==> src/rtl/sdram_burst_scheduler.sv <==
// Arbitrates camera-write and VGA-read bursts to one SDRAM controller.
// Frame-start pulses switch the ping-pong banks between bursts.
module sdram_burst_scheduler #(
    parameter int BURST_LEN     = 256,
    parameter int FRAME_WORDS   = 786432,
    parameter int RD_LOW_WM     = 256,
    parameter int WR_STARVE_MAX = 4
) (
    input  logic        clk_in,
    input  logic        rst_n,
    input  logic [9:0]  wr_fifo_level,
    input  logic [9:0]  rd_fifo_level,
    input  logic        wr_frame_start,
    input  logic        rd_frame_start,
    output logic        mem_req,
    output logic        mem_wr,
    output logic [22:0] mem_addr,
    input  logic        mem_ack,
    input  logic        mem_done,
    output logic        wr_grant,
    output logic        rd_grant
);
    localparam int SW = $clog2(WR_STARVE_MAX + 1);
    localparam logic [SW-1:0] STARVE_MAX = SW'(WR_STARVE_MAX);
    localparam logic [10:0]   RD_WM      = 11'(RD_LOW_WM);
    localparam logic [10:0]   BURST_11   = 11'(BURST_LEN);
    localparam logic [22:0]   BURST_23   = 23'(BURST_LEN);
    localparam logic [22:0]   FRAME_23   = 23'(FRAME_WORDS);

    typedef enum logic [1:0] {IDLE, REQ, BUSY} state_t;

    state_t          state_q, state_d;
    logic            req_d, wr_d, wgnt_d, rgnt_d;
    logic [22:0]     addr_d;
    logic [21:0]     wr_off_q, wr_off_d, rd_off_q, rd_off_d;
    logic            wr_bank_q, wr_bank_d, rd_bank_q, rd_bank_d;
    logic            wr_pend_q, wr_pend_d, rd_pend_q, rd_pend_d;
    logic [SW-1:0]   starve_q, starve_d;
    logic            wr_apply, rd_apply;
    logic            rd_need, wr_need;
    logic [22:0]     wr_off_inc, rd_off_inc;
    logic [21:0]     wr_off_next, rd_off_next;

    assign rd_need = ({1'b0, rd_fifo_level} < RD_WM);
    assign wr_need = ({1'b0, wr_fifo_level} >= BURST_11);

    // Offsets wrap to the start of the frame once the next burst would not fit
    assign wr_off_inc  = {1'b0, wr_off_q} + BURST_23;
    assign rd_off_inc  = {1'b0, rd_off_q} + BURST_23;
    assign wr_off_next = (wr_off_inc >= FRAME_23) ? '0 : wr_off_inc[21:0];
    assign rd_off_next = (rd_off_inc >= FRAME_23) ? '0 : rd_off_inc[21:0];

    always_comb begin
        state_d   = state_q;
        req_d     = mem_req;
        wr_d      = mem_wr;
        addr_d    = mem_addr;
        wgnt_d    = wr_grant;
        rgnt_d    = rd_grant;
        wr_off_d  = wr_off_q;
        rd_off_d  = rd_off_q;
        wr_bank_d = wr_bank_q;
        rd_bank_d = rd_bank_q;
        wr_pend_d = wr_pend_q;
        rd_pend_d = rd_pend_q;
        starve_d  = starve_q;
        wr_apply  = 1'b0;
        rd_apply  = 1'b0;

        case (state_q)
            IDLE: begin
                // A pending frame start consumes the whole IDLE cycle; write side first
                if (wr_pend_q) begin
                    wr_apply  = 1'b1;
                    wr_bank_d = ~wr_bank_q;
                    wr_off_d  = '0;
                    wr_pend_d = 1'b0;
                end else if (rd_pend_q) begin
                    rd_apply  = 1'b1;
                    rd_bank_d = ~wr_bank_q;
                    rd_off_d  = '0;
                    rd_pend_d = 1'b0;
                end else if (rd_need && (!wr_need || starve_q != STARVE_MAX)) begin
                    state_d = REQ;
                    req_d   = 1'b1;
                    wr_d    = 1'b0;
                    addr_d  = {rd_bank_q, rd_off_q};
                    rgnt_d  = 1'b1;
                    if (wr_need && starve_q != STARVE_MAX)
                        starve_d = starve_q + SW'(1);
                end else if (wr_need) begin
                    state_d  = REQ;
                    req_d    = 1'b1;
                    wr_d     = 1'b1;
                    addr_d   = {wr_bank_q, wr_off_q};
                    wgnt_d   = 1'b1;
                    starve_d = '0;
                end
            end
            REQ: begin
                if (mem_ack) begin
                    state_d = BUSY;
                    req_d   = 1'b0;
                end
            end
            BUSY: begin
                if (mem_done) begin
                    state_d = IDLE;
                    wgnt_d  = 1'b0;
                    rgnt_d  = 1'b0;
                    if (wr_grant)
                        wr_off_d = wr_off_next;
                    else
                        rd_off_d = rd_off_next;
                end
            end
            default: state_d = IDLE;
        endcase

        // A pulse landing in the cycle its flag is applied counts as already served
        if (wr_frame_start && !wr_apply)
            wr_pend_d = 1'b1;
        if (rd_frame_start && !rd_apply)
            rd_pend_d = 1'b1;
    end

    always_ff @(posedge clk_in or negedge rst_n) begin
        if (!rst_n) begin
            state_q   <= IDLE;
            mem_req   <= 1'b0;
            mem_wr    <= 1'b0;
            mem_addr  <= '0;
            wr_grant  <= 1'b0;
            rd_grant  <= 1'b0;
            wr_off_q  <= '0;
            rd_off_q  <= '0;
            wr_bank_q <= 1'b0;
            rd_bank_q <= 1'b1;
            wr_pend_q <= 1'b0;
            rd_pend_q <= 1'b0;
            starve_q  <= '0;
        end else begin
            state_q   <= state_d;
            mem_req   <= req_d;
            mem_wr    <= wr_d;
            mem_addr  <= addr_d;
            wr_grant  <= wgnt_d;
            rd_grant  <= rgnt_d;
            wr_off_q  <= wr_off_d;
            rd_off_q  <= rd_off_d;
            wr_bank_q <= wr_bank_d;
            rd_bank_q <= rd_bank_d;
            wr_pend_q <= wr_pend_d;
            rd_pend_q <= rd_pend_d;
            starve_q  <= starve_d;
        end
    end
endmodule

==> config.mk <==
export PLATFORM = ihp-sg13g2
export DESIGN_NAME = sdram_burst_scheduler
export DESIGN_NICKNAME = d
export VERILOG_FILES = /design/src/rtl/sdram_burst_scheduler.sv
export SDC_FILE = /design/constraint.sdc
export NUM_CORES = 1
export LEC_CHECK = 0
export BUFFER_PORTS_ARGS = -buffer_cell sg13g2_buf_2
export CORE_AREA = 18 18 132 101
export CTS_BUF_LIST = sg13g2_buf_2 sg13g2_buf_4 sg13g2_buf_8
export CTS_CLUSTER_DIAMETER = 50
export DETAILED_ROUTE_END_ITERATION = 10
export DIE_AREA = 0 0 150 119
export GPL_TIMING_DRIVEN = 0
export PLACE_DENSITY = 0.79
export SYNTH_ARGS = -nofsm -noshare
export SYNTH_HDL_FRONTEND = slang
export SYNTH_SLANG_ARGS = --single-unit
==> constraint.sdc <==
create_clock -name clk_in -period 1.5 [get_ports clk_in]
set_input_delay 0.075 -clock clk_in [delete_from_list [all_inputs] [get_ports clk_in]]
set_output_delay 0.075 -clock clk_in [all_outputs]
set_load 0.02 [all_outputs]
# ---- After elaboration in Yosys (flattened, before gate mapping)
# Cells that the tools add are included.
dict set report word_totals {
  elab_cells 114
  in_bits 26
  ff_bits 80
  out_inout_bits 27
}
dict set report classes {
  reduce_logical 25
  n_eq_ne 17
  addsub 3
  n_bitwise 3
  n_lt_le_gt_ge 4
  mux 49
}
# op n
set op_table {}
lappend op_table {{2-to-1 mux 22 bit} 9}
lappend op_table {{case mux 22 bit (2 select lines)} 2}
lappend op_table {{adder 22 x 9 -> 23 bit, second input constant} 2}
lappend op_table {{>= comparator 23 x 20 -> 1 bit, second input constant} 2}
lappend op_table {{2-to-1 mux 23 bit} 2}
lappend op_table {{AND reduction 5 bit} 5}
lappend op_table {{2-to-1 mux 1 bit} 23}
lappend op_table {{!= test 2 bit, second input constant} 11}
lappend op_table {{2-to-1 mux 2 bit} 6}
lappend op_table {{>= comparator 10 x 9 -> 1 bit, second input constant} 1}
lappend op_table {{less-than comparator 10 x 9 -> 1 bit, second input constant} 1}
lappend op_table {{nonzero test 2 bit} 5}
lappend op_table {{2-to-1 mux 3 bit} 3}
lappend op_table {{AND reduction 4 bit} 2}
lappend op_table {{!= test 3 bit, second input constant} 2}
lappend op_table {{case mux 1 bit (2 select lines)} 3}
lappend op_table {{case mux 2 bit (3 select lines)} 1}
lappend op_table {{AND reduction 6 bit} 1}
lappend op_table {{logical AND 1 bit} 4}
lappend op_table {{!= test 2 x 1 -> 1 bit, second input constant} 2}
lappend op_table {{AND reduction 2 bit} 2}
lappend op_table {{adder 3 x 1 -> 3 bit, second input constant} 1}
lappend op_table {{logical NOT 1 bit} 3}
lappend op_table {{inverter 1 bit} 3}
lappend op_table {{other kinds (5)} 5}

# ---- Longest topological paths before layout
# Gate-level depths: netlist of run 1.
dict set report depth {
  ltp_word 8
  mapped_depth 7
  ltp_nobuf 5
}

# ---- Worst setup path before layout of run 1
# OpenSTA, ideal clock, no wires.
dict set report synth_path {
  path_type {register to register}
  start {reg wr_off_q[8]}
  end {reg wr_off_q[13]}
  arrival_ns 1.020
  setup_time_ns 0.119
  n_path_buf 1
  t_required_ns 1.381
  path_stages_with_launch 7
  synth_period_minus_slack_ns 1.139
  setup_slack_ns 0.361
  cell_sequence {dfrbpq_1 nand4_1 nor4_1 or2_1 buf_4 o21ai_1 a21o_1}
}
dict set report synth_via {
  elab_chain_cells 6
}
# item line
set synth_rtl {}
lappend synth_rtl {{from (decl)} 35} ;# logic [21:0] wr_off_q, wr_off_d, rd_off_q, rd_off_d;
lappend synth_rtl {{from (signal assigned)} 149} ;# wr_off_q <= wr_off_d;
lappend synth_rtl {{adder 22 x 9 -> 23 bit *} 48} ;# assign wr_off_inc = {1'b0, wr_off_q} + BURST_23;
lappend synth_rtl {{>= comparator 23 x 20 -> 1 bit} 50} ;# assign wr_off_next = (wr_off_inc >= FRAME_23) ? '0 : wr_off_inc[21:0];
lappend synth_rtl {{2-to-1 mux 22 bit *} 50}
lappend synth_rtl {{2-to-1 mux 22 bit *} 111} ;# if (wr_grant)
lappend synth_rtl {{2-to-1 mux 22 bit *} 107} ;# if (mem_done) begin
lappend synth_rtl {{case mux 22 bit (2 select lines) *} 70} ;# case (state_q)
# Mark *: on every way between the ends. The rest lies on a longest branch, timed or not. The select of a mux whose other input is x is not followed.
# A chain may end at the register's enable or synchronous reset.

# ---- Worst setup path in the final report of run 1
dict set report layout_path {
  start {reg state_q[1]}
  end {reg wr_off_q[15]}
}
dict set report layout_via {
  elab_chain_cells 3
  elab_cells_between_ends 8
  classes_between {eq/ne (4); mux (1); reduce/logical (3)}
}
# item line
set layout_rtl {}
lappend layout_rtl {{from (decl)} 32} ;# state_t state_q, state_d;
lappend layout_rtl {{from (signal assigned)} 143} ;# state_q <= state_d;
lappend layout_rtl {{== test 2 bit / logical NOT 2 bit (equally long branches)} 70}
lappend layout_rtl {{!= test 2 bit (no line) / nonzero test 2 bit (equally long branches)} n/a}
lappend layout_rtl {{AND reduction 4 bit (no line)} n/a}
# Parallel ways exist; a longest one is shown, timed or not.

==> results.txt, run 1 <==
Outcome - finished clean
Tapcell count - 0
Post-DP HPWL - 6.594 mm
Number of diodes - 0
Crit Path Max Fanout - 8
CTS Buffer Depth - 2
Worst Hold Slack - 0.03387 ns
H-tree depth - 3
Final Setup Violations - 0
Floorplan row count - 21
Number of DRC markers in iteration 0 - 111
Clk Tree Root Cell - buf_4
DIE HEIGHT - 119 um
Grt ovf - 0
Worst path arrival time - 1.54 ns
Logic pwr share - 31.2%
CP delay by family, top - buffers and inverters
Final Net Count - 373
Max-Cap Viols - 0
Final wirelength - 8.599 mm
CP bufs+invs - 6
Psw - 1.089 mW
Worst r2r dst - wr_off_q[15]
Die X - 150 um
Final worst path period share - 95.15%
Max-slew headroom - 88.43%
Most frequent cells in the layout - 50 x dfrbpq_1, 34 x buf_2, 29 x buf_1, 27 x nor2_1, 25 x o21ai_1
Synth Instances - 273
Area after DPL - 0.005207 mm2
Via count - 2087
Initial antenna violation count - 0
DRC - 0
Vias/cell - 5.946
Max Slew Vio Count - 0
Max Clk Rate - 700.7 MHz
DIE AREA - 0.01785 mm2
Max VDD drop - 8.600 mV
Commonest non-fill, non-tap cell in the layout - dfrbpq_1
CTS tree - built
Share of cells above drive strength 1 - 17.66%
Req. time, crit path - 1.61 ns
Pleak - 247.2 nW
Area Overhead vs Synth - 16.05%
Crit-path slowest cell - dfrbpq_1
Final min period - 1.427 ns
CP cell instances - buf_8, buf_2, nor2b_2, a22oi_1, buf_2, buf_4, buf_2, buf_2, nor4_2, a21o_1
Largest net degree at the start of global routing - 9
Clock-pin slew on the worst setup and hold paths - 0.05 ns
Kind of critical path - flop to flop
Post-synth top flop - dfrbpq_1
Clk Latency, worst-skew pair - 0.23 ns
Layout Cells excl Fill - 351
Tightest Pin Transition - 0.2901 ns
Gpl congestion - 0.5059
Cell taking the most area after synthesis - dfrbpq_1
Core area - 0.009030 mm2
Max-fanout violation count - 0
Number of synthesized register bits - 50
CP most frequent cell - buf_2
Synth Cell Area - 0.004783 mm2
# placed instances - 325
Seq/Total Area, Yosys - 51.22%
CP max stage delay - 0.20 ns
Hold Path End - wr_pend_q
GRT Total Usage - 6.798%
Drt wl/cell - 24.50 um
Synth top area share - 51.22%
I/O pins - 53
Worst setup EP type - flop
Initial Util - 52.96%
Drt first pass iters - 4
Unrepaired setup endpoints after global routing - no
Fillcell total - 464
Hold Startpoint - wr_frame_start
Worst r2r path cells - 10
Dominant cells by area after synthesis - dfrbpq_1 51%, mux2_1 9.1%, o21ai_1 4.7%, nor2_1 4.1%, a21o_1 4.0%
Sw Ratio - 27.05%
Cts bufs inserted - 9
First-pass GRT wire length - 13.65 mm
PortBufs - 26
Register area - 0.002449 mm2
Synth Warn # - 1
Worst R2R Setup Slack - 0.07 ns
Design Area, Final - 0.005550 mm2
Fin Clk Skew - 0.007620 ns
Syn_area_per_cell - 17.52 um2
Clock power frac - 13.0%
PD cells - 725.3 mW/mm2
Clk sinks - 50
Worst r2r src - state_q[1]
Vias in the first global route - 2178
Final ANT Viol Nets - 0
Area taken by multi-input logic gates - 0.002103 mm2
Yosys cell types - 31
Hold WC Path Type - input port to flop
Internal Dissipation - 2.937 mW
WHS Path Cells - 3
Sequential power share - 55.8%
CP Launch Type - flop
Final Hold Viols - 0
-- sequential cells by signal, summed over array words and instances (netlist names), 2 cells and up --
signal,flops
mem_addr,13
rd_off_q,12
starve_q,3
state_q,2
wr_off_q,12
-- tightest hold or removal path: stages --
cell and delay (ns):
buf_2 0.05, nor2_1 0.03, a21oi_1 0.04
-- synth_stat cells (4+ instances only) --
master and number:
o21ai_1 25, nand4_1 4, xnor2_1 11, nand2b_1 8, nor3_1 12, dfrbpq_1 50, a21o_1 15, buf_1 12
nor2b_1 6, mux2_1 24, a21oi_1 8, inv_1 11, or2_1 4, nor4_1 7, nand2_1 19, nand3_1 5
nor2_1 27, buf_2 4
-- area by class of cell --
cell class | count | area share, %
multi-input cells | 191 | 37.89
plain buffers | 20 | 3.694
repair buffers | 54 | 8.957
tie cells | 10 | 1.308
clock inverters | 6 | 0.5884
clock buffers | 9 | 2.354
inverters | 11 | 1.079
flip-flops and latches | 50 | 44.13
-- worst max-delay path by stage --
stage                      start  cells after the start            to  slack, ns
global placement    rd_off_q[10]                      5   rd_off_q[8]       0.16
floorplan            wr_off_q[8]                      6  wr_off_q[13]       0.36
detailed placement    state_q[1]                      9  rd_off_q[16]      -0.28
global route          state_q[1]                     10  wr_off_q[15]       0.01
CTS                   state_q[1]                     10  rd_off_q[16]       0.04
finish                state_q[1]                     10  wr_off_q[15]       0.07
-- timing repair --
item	4_1_cts	5_1_grt
endpoints found under the setup margin	23	22
endpoints found under the hold margin	2	0
setup buffers	4	4
hold buffers	3	0
resized for setup	6	8
pin swaps	2	3
-- stage by stage --
| stage | worst slack [ns] | TNS (ns) | power [mW] | util (%) |
|---|---|---|---|---|
| after global routing | 0.01270 | 0 | 4.226 | 61.46 |
| after floorplan | 0.3615 | 0 | 3.047 | - |
| final | 0.07277 | 0 | 4.026 | 61.46 |
| after CTS | 0.03736 | 0 | 3.993 | 60.56 |
| after detailed placement | -0.2782 | -2.548 | 3.406 | 57.67 |
| after global placement | 0.1610 | 0 | 3.297 | 56.30 |
-- cell families after synthesis --
| kind of cell | synth area share (%) |
|---|---|
| multiplexers | 9.522 |
| other | 0.1517 |
| buffers and inverters | 5.425 |
| AO/OA/AOI/OAI | 10.92 |
| XOR/XNOR | 3.338 |
| AND/OR/NAND/NOR | 19.42 |
| flip-flops | 51.22 |
-- power groups by stage --
stage          sequential [mW]  combinational (mW)  clock [mW]
2_1_floorplan             2.29               0.755           0
3_3_place_gp              2.26                1.03           0
3_5_place_dp              2.27                1.13           0
4_1_cts                   2.25                1.21       0.537
5_1_grt                   2.27                1.37       0.588
6_report                  2.25                1.26       0.523
-- layer usage --
metal,GRT usage [%],up-vias,routed length (um)
Metal1,-,1111,-
Metal4,0.05153,0,263
Metal2,16.18,936,4299
Metal3,11.45,40,4036
Metal5,0,-,0
Note: power is estimated with default switching activity, not from simulation.
==> inputs of run 2 (changes only) <==
- CELL_PAD_IN_SITES_DETAIL_PLACEMENT: default -> 1
- CELL_PAD_IN_SITES_GLOBAL_PLACEMENT: default -> 1
- CORE_AREA: 18 18 132 101 -> 18 18 143 109
- DIE_AREA: 0 0 150 119 -> 0 0 161 127
- PLACE_DENSITY: 0.79 -> default
- PLACE_DENSITY_LB_ADDON: default -> 0.1
- SLEW_MARGIN: default -> 20
==> run 2 against run 1 <==
Against the previous run:
- flip-flop and latch count unchanged
- setup slack better by 0.0028 ns
- wire length grew 13%
- via count increased by 0.72%
- non-clock buffer count did not move
- register-to-register slack is essentially flat
- worst hold slack worse by 0.011 ns
- clock power grew 4%
- critical path type unchanged
- highest routed layer is now Metal5
==> results.txt, run 2 (synthesis gave the netlist of run 1 again) <==
Final ANT Viol Nets - 0
Req. time, crit path - 1.63 ns
First-pass GRT wire length - 15.08 mm
Clk sinks - 50
Fin Clk Skew - 0.004824 ns
Max Slew Vio Count - 0
Number of DRC markers in iteration 0 - 116
Share of cells above drive strength 1 - 17.66%
H-tree depth - 3
Total power - 4.033 mW
Post-DP HPWL - 7.315 mm
Area after DPL - 0.005207 mm2
Design Area, Final - 0.005525 mm2
DIE HEIGHT - 127 um
Clk Latency, worst-skew pair - 0.24 ns
DIE AREA - 0.02045 mm2
PD cells - 730.0 mW/mm2
Number of diodes - 0
Gpl congestion - 0.4638
Clock-pin slew on the worst setup and hold paths - 0.05 ns
Die X - 161 um
Via count - 2102
Final worst path period share - 94.96%
Cts bufs inserted - 9
Floorplan row count - 23
Final TNS setup - 0 ns
Pleak - 325.5 nW
Worst setup EP type - flop
Final Hold Viols - 0
Vias/cell - 5.989
Max-Cap Viols - 0
Max-fanout violation count - 0
Final wirelength - 9.680 mm
Final min period - 1.424 ns
Final Net Count - 373
Clk Tree Root Cell - buf_4
Outcome - finished clean
Most frequent cells in the layout - 49 x dfrbpq_1, 37 x buf_2, 29 x buf_1, 27 x nor2_1, 25 x o21ai_1
Max-slew headroom - 88.27%
Core area - 0.01081 mm2
Worst Hold Slack - 0.02332 ns
I/O pins - 53
Initial antenna violation count - 0
Final Setup Violations - 0
DRC - 0
Largest Register - mem_addr
Max reg flops - 13
Max VDD drop - 6.530 mV
PortBufs - 26
Max Clk Rate - 702.0 MHz
Tightest Pin Transition - 0.2941 ns
Tapcell count - 0
Drt wl/cell - 27.58 um
Hold WC Path Type - input port to flop
CTS tree - built
Worst path arrival time - 1.55 ns
Grt ovf - 0
Crit Path Max Fanout - 8
CP Launch Type - flop
Area Overhead vs Synth - 15.52%
GRT Total Usage - 6.632%
Kind of critical path - flop to flop
Initial Util - 44.25%
Drt first pass iters - 4
Largest net degree at the start of global routing - 9
Vias in the first global route - 2274
CTS Buffer Depth - 2
Commonest non-fill, non-tap cell in the layout - dfrbpq_1
Regs by FF count - mem_addr x13, rd_off_q x12, wr_off_q x12
==> run 2: changes by cell type in the layout (fill, tap and decap cells not counted) <==
| cell | change |
|---|---|
| nor4_1 | +1 |
| dfrbpq_2 | +1 |
| nor4_2 | -1 |
| buf_2 | +3 |
| dfrbpq_1 | -1 |
| buf_4 | -3 |
==> run 2: layer usage <==
layer / up-vias / track usage [%] / wire (um)
Metal1: 1111 / - / -
Metal2: 962 / 15.82 / 5064
Metal3: 27 / 11.29 / 4493
Metal4: 2 / 0 / 116
Metal5: - / 0 / 6
==> run 2: final timing paths <==
| check | slack, ns | cells after the start | endpoint | from |
|---|---|---|---|---|
| setup / recovery | 0.08 | 9 | rd_off_q[15] | state_q[1] |
| hold / removal | 0.02 | 3 | state_q[1] | mem_ack |
| setup reg to reg | 0.08 | 9 | rd_off_q[15] | state_q[1] |
| hold reg to reg | 0.28 | 2 | mem_addr[8] | mem_addr[8] |
| max in group asynchronous | 0.77 | 4 | wr_off_q[11] | rst_n |
| min in group asynchronous | 0.35 | 3 | mem_addr[9] | rst_n |
==> run 2: worst max-delay path: stages, from the launching register on <==
cell      delay [ns]
dfrbpq_1        0.20
buf_8           0.07
buf_2           0.12
nor2b_2         0.16
a22oi_1         0.15
buf_8           0.12
buf_1           0.16
nor3_2          0.13
buf_2           0.15
nor2_1          0.05
==> run 2: through the flow <==
| stage | utilization (%) | setup slack (ns) | std cells |
|---|---|---|---|
| floorplan | - | 0.3615 | 282 |
| global placement | 47.04 | 0.08379 | 308 |
| detailed placement | 48.18 | -0.2672 | 325 |
| CTS | 50.51 | 0.003511 | 347 |
| global route | 51.12 | -0.01394 | 351 |
| finish | 51.12 | 0.07558 | 351 |
==> run 2: power breakdown <==
part           total [mW]  internal, mW  switching [mW]
clock network       0.543         0.233           0.310
logic                1.24         0.557           0.685
registers            2.25          2.12           0.126
total                4.03          2.91            1.12
==> run 2: final cells by class <==
cell class | instances | area, um2
Buffer | 20 | 199.6
Inverter | 11 | 59.88
Multi-Input combinational cell | 191 | 2092
Fill cell | 723 | 5284
Timing Repair Buffer | 54 | 486.3
Clock buffer | 9 | 130.6
Tie cell | 10 | 72.58
Clock inverter | 6 | 32.66
Sequential cell | 50 | 2451
==> run 2: what timing repair did <==
action                                 4_1_cts  5_1_grt
cloned                                       0        0
endpoints found under the hold margin        3        0
setup buffers                                4        4
resized for setup                            5        8
pin swaps                                    3        3
hold buffers                                 3        0
setup endpoints to repair                   21       29
==> inputs of run 3 (changes only) <==
- CAP_MARGIN: default -> 20
- HOLD_SLACK_MARGIN: default -> 0.08
- RECOVER_POWER: default -> 50
==> run 3 against run 2 <==
Against the previous run:
- combinational power about the same
- register-to-register slack about the same
- clock-buffer cell count unchanged
- non-clock buffer count up 4
- fmax up 0.21%
- sequential share of layout area down 0.28 points
- setup slack better by 0.0030 ns
- critical path type unchanged
- largest power group unchanged
==> results.txt, run 3 (synthesis gave the netlist of run 1 again) <==
CP Launch Type - flop
Most frequent cells in the layout - 49 x dfrbpq_1, 46 x buf_1, 27 x nor2_1, 25 x o21ai_1, 24 x mux2_1
PD cells - 726.1 mW/mm2
Post-DP HPWL - 7.315 mm
Tapcell count - 0
Vias in the first global route - 2281
DRC - 0
Max reg flops - 13
Vias/cell - 5.941
Crit Path Max Fanout - 8
Floorplan row count - 23
DIE HEIGHT - 127 um
Max-slew headroom - 88.27%
GRT Total Usage - 6.740%
Final min period - 1.421 ns
Max Clk Rate - 703.5 MHz
CP cell instances - buf_8, buf_2, nor2b_2, a22oi_1, buf_2, buf_2, buf_2, buf_4, nor4_2, a21o_1
Tightest Pin Transition - 0.2940 ns
# placed instances - 325
Hold WC Path Type - flop to flop
Crit-path slowest cell - dfrbpq_1
Final Hold Viols - 0
Drt wl/cell - 27.69 um
CTS Buffer Depth - 2
Req. time, crit path - 1.63 ns
Initial Util - 44.25%
Core area - 0.01081 mm2
Grt ovf - 0
Final setup margin - 0.07860 ns
Cts bufs inserted - 9
Final Setup Violations - 0
H-tree depth - 3
CP max stage delay - 0.20 ns
CP most frequent cell - buf_2
Clk Latency, worst-skew pair - 0.24 ns
DIE AREA - 0.02045 mm2
Initial antenna violation count - 0
Drt first pass iters - 4
Die X - 161 um
Layout Cells excl Fill - 355
Max-Cap Viols - 0
Clk sinks - 50
Kind of critical path - flop to flop
Via count - 2109
PortBufs - 26
Max Slew Vio Count - 0
DP Worst Slack - -0.2672 ns
WL Metal4 - 66 um
WL Metal2 - 5.255 mm
Final Net Count - 377
First-pass GRT wire length - 15.30 mm
Number of DRC markers in iteration 0 - 113
Worst setup EP type - flop
Clk Tree Root Cell - buf_4
WL Metal3 - 4.503 mm
Area Overhead vs Synth - 16.24%
Regs by FF count - mem_addr x13, rd_off_q x12, wr_off_q x12
Final ANT Viol Nets - 0
Share of cells above drive strength 1 - 12.68%
Final wirelength - 9.831 mm
Largest net degree at the start of global routing - 9
Final worst path period share - 94.76%
Worst path arrival time - 1.55 ns
Fin Clk Skew - 0.004319 ns
I/O pins - 53
Max VDD drop - 6.227 mV
Pleak - 321.0 nW
Gpl congestion - 0.4638
Number of diodes - 0
Commonest non-fill, non-tap cell in the layout - dfrbpq_1
CTS tree - built
Clock-pin slew on the worst setup and hold paths - 0.05 ns
Largest Register - mem_addr
Max-fanout violation count - 0
Outcome - finished clean
==> run 3: final timing paths <==
path	endpoint	depth (start not counted)	slack, ns	from
max in group asynchronous	wr_off_q[11]	4	0.77	rst_n
worst max register to register	wr_off_q[15]	10	0.08	state_q[1]
worst min-delay path	mem_addr[8]	2	0.28	mem_addr[8]
min in group asynchronous	mem_addr[9]	3	0.35	rst_n
worst min register to register	mem_addr[8]	2	0.28	mem_addr[8]
worst max-delay path	wr_off_q[15]	10	0.08	state_q[1]
==> run 3: power breakdown <==
part	total, mW	switching, mW	internal [mW]
logic	1.25	0.693	0.552
registers	2.25	0.124	2.12
clock network	0.544	0.310	0.233
total	4.04	1.13	2.91
==> run 3: final cells by class <==
cell class / instances / area (um2)
clock inverter: 6 / 32.66
clock buffer: 9 / 130.6
inverter: 11 / 59.88
tie: 10 / 72.58
buffer: 20 / 199.6
sequential: 50 / 2451
timing repair buffer: 58 / 520.7
multi-input combinational: 191 / 2092
fill: 734 / 5249
==> run 3: stage by stage <==
| step | util (%) | cell area [um2] | power, mW | hold slack (ns) | TNS [ns] |
|---|---|---|---|---|---|
| 6_report | 51.44 | 5559 | 4.036 | 0.2833 | 0 |
| 5_1_grt | 51.44 | 5559 | 4.259 | 0.3016 | -0.01394 |
| 4_1_cts | 51.12 | 5525 | 4.033 | 0.2885 | 0 |
| 3_5_place_dp | 48.18 | 5207 | 3.428 | 0.2523 | -2.710 |
| 3_3_place_gp | 47.04 | 5084 | 3.355 | 0.2466 | 0 |
| 2_1_floorplan | - | 4848 | 3.047 | 0.1564 | 0 |
==> run 3: critical path: cells and delay by family, from the launching register on <==
family | cells | cell delay (ns)
AND/OR/NAND/NOR | 2 | 0.30
buffers and inverters | 6 | 0.62
AO/OA/AOI/OAI | 2 | 0.19
flip-flops | 1 | 0.20
==> run 3: timing repair <==
| action | 4_1_cts | 5_1_grt |
|---|---|---|
| hold endpoints to repair | 6 | 0 |
| setup buffers | 4 | 4 |
| hold buffers | 7 | 0 |
| gates resized for setup | 5 | 8 |
| pin swaps | 3 | 3 |
| endpoints found under the setup margin | 21 | 29 |
==> run 3: metal layers <==
layer	vias to the layer above	share of wire, %	global-route usage (%)
Metal1	1118	-	-
Metal2	966	53	16.34
Metal3	23	46	11.27
Metal4	2	0.67	0
Metal5	-	0.061	0
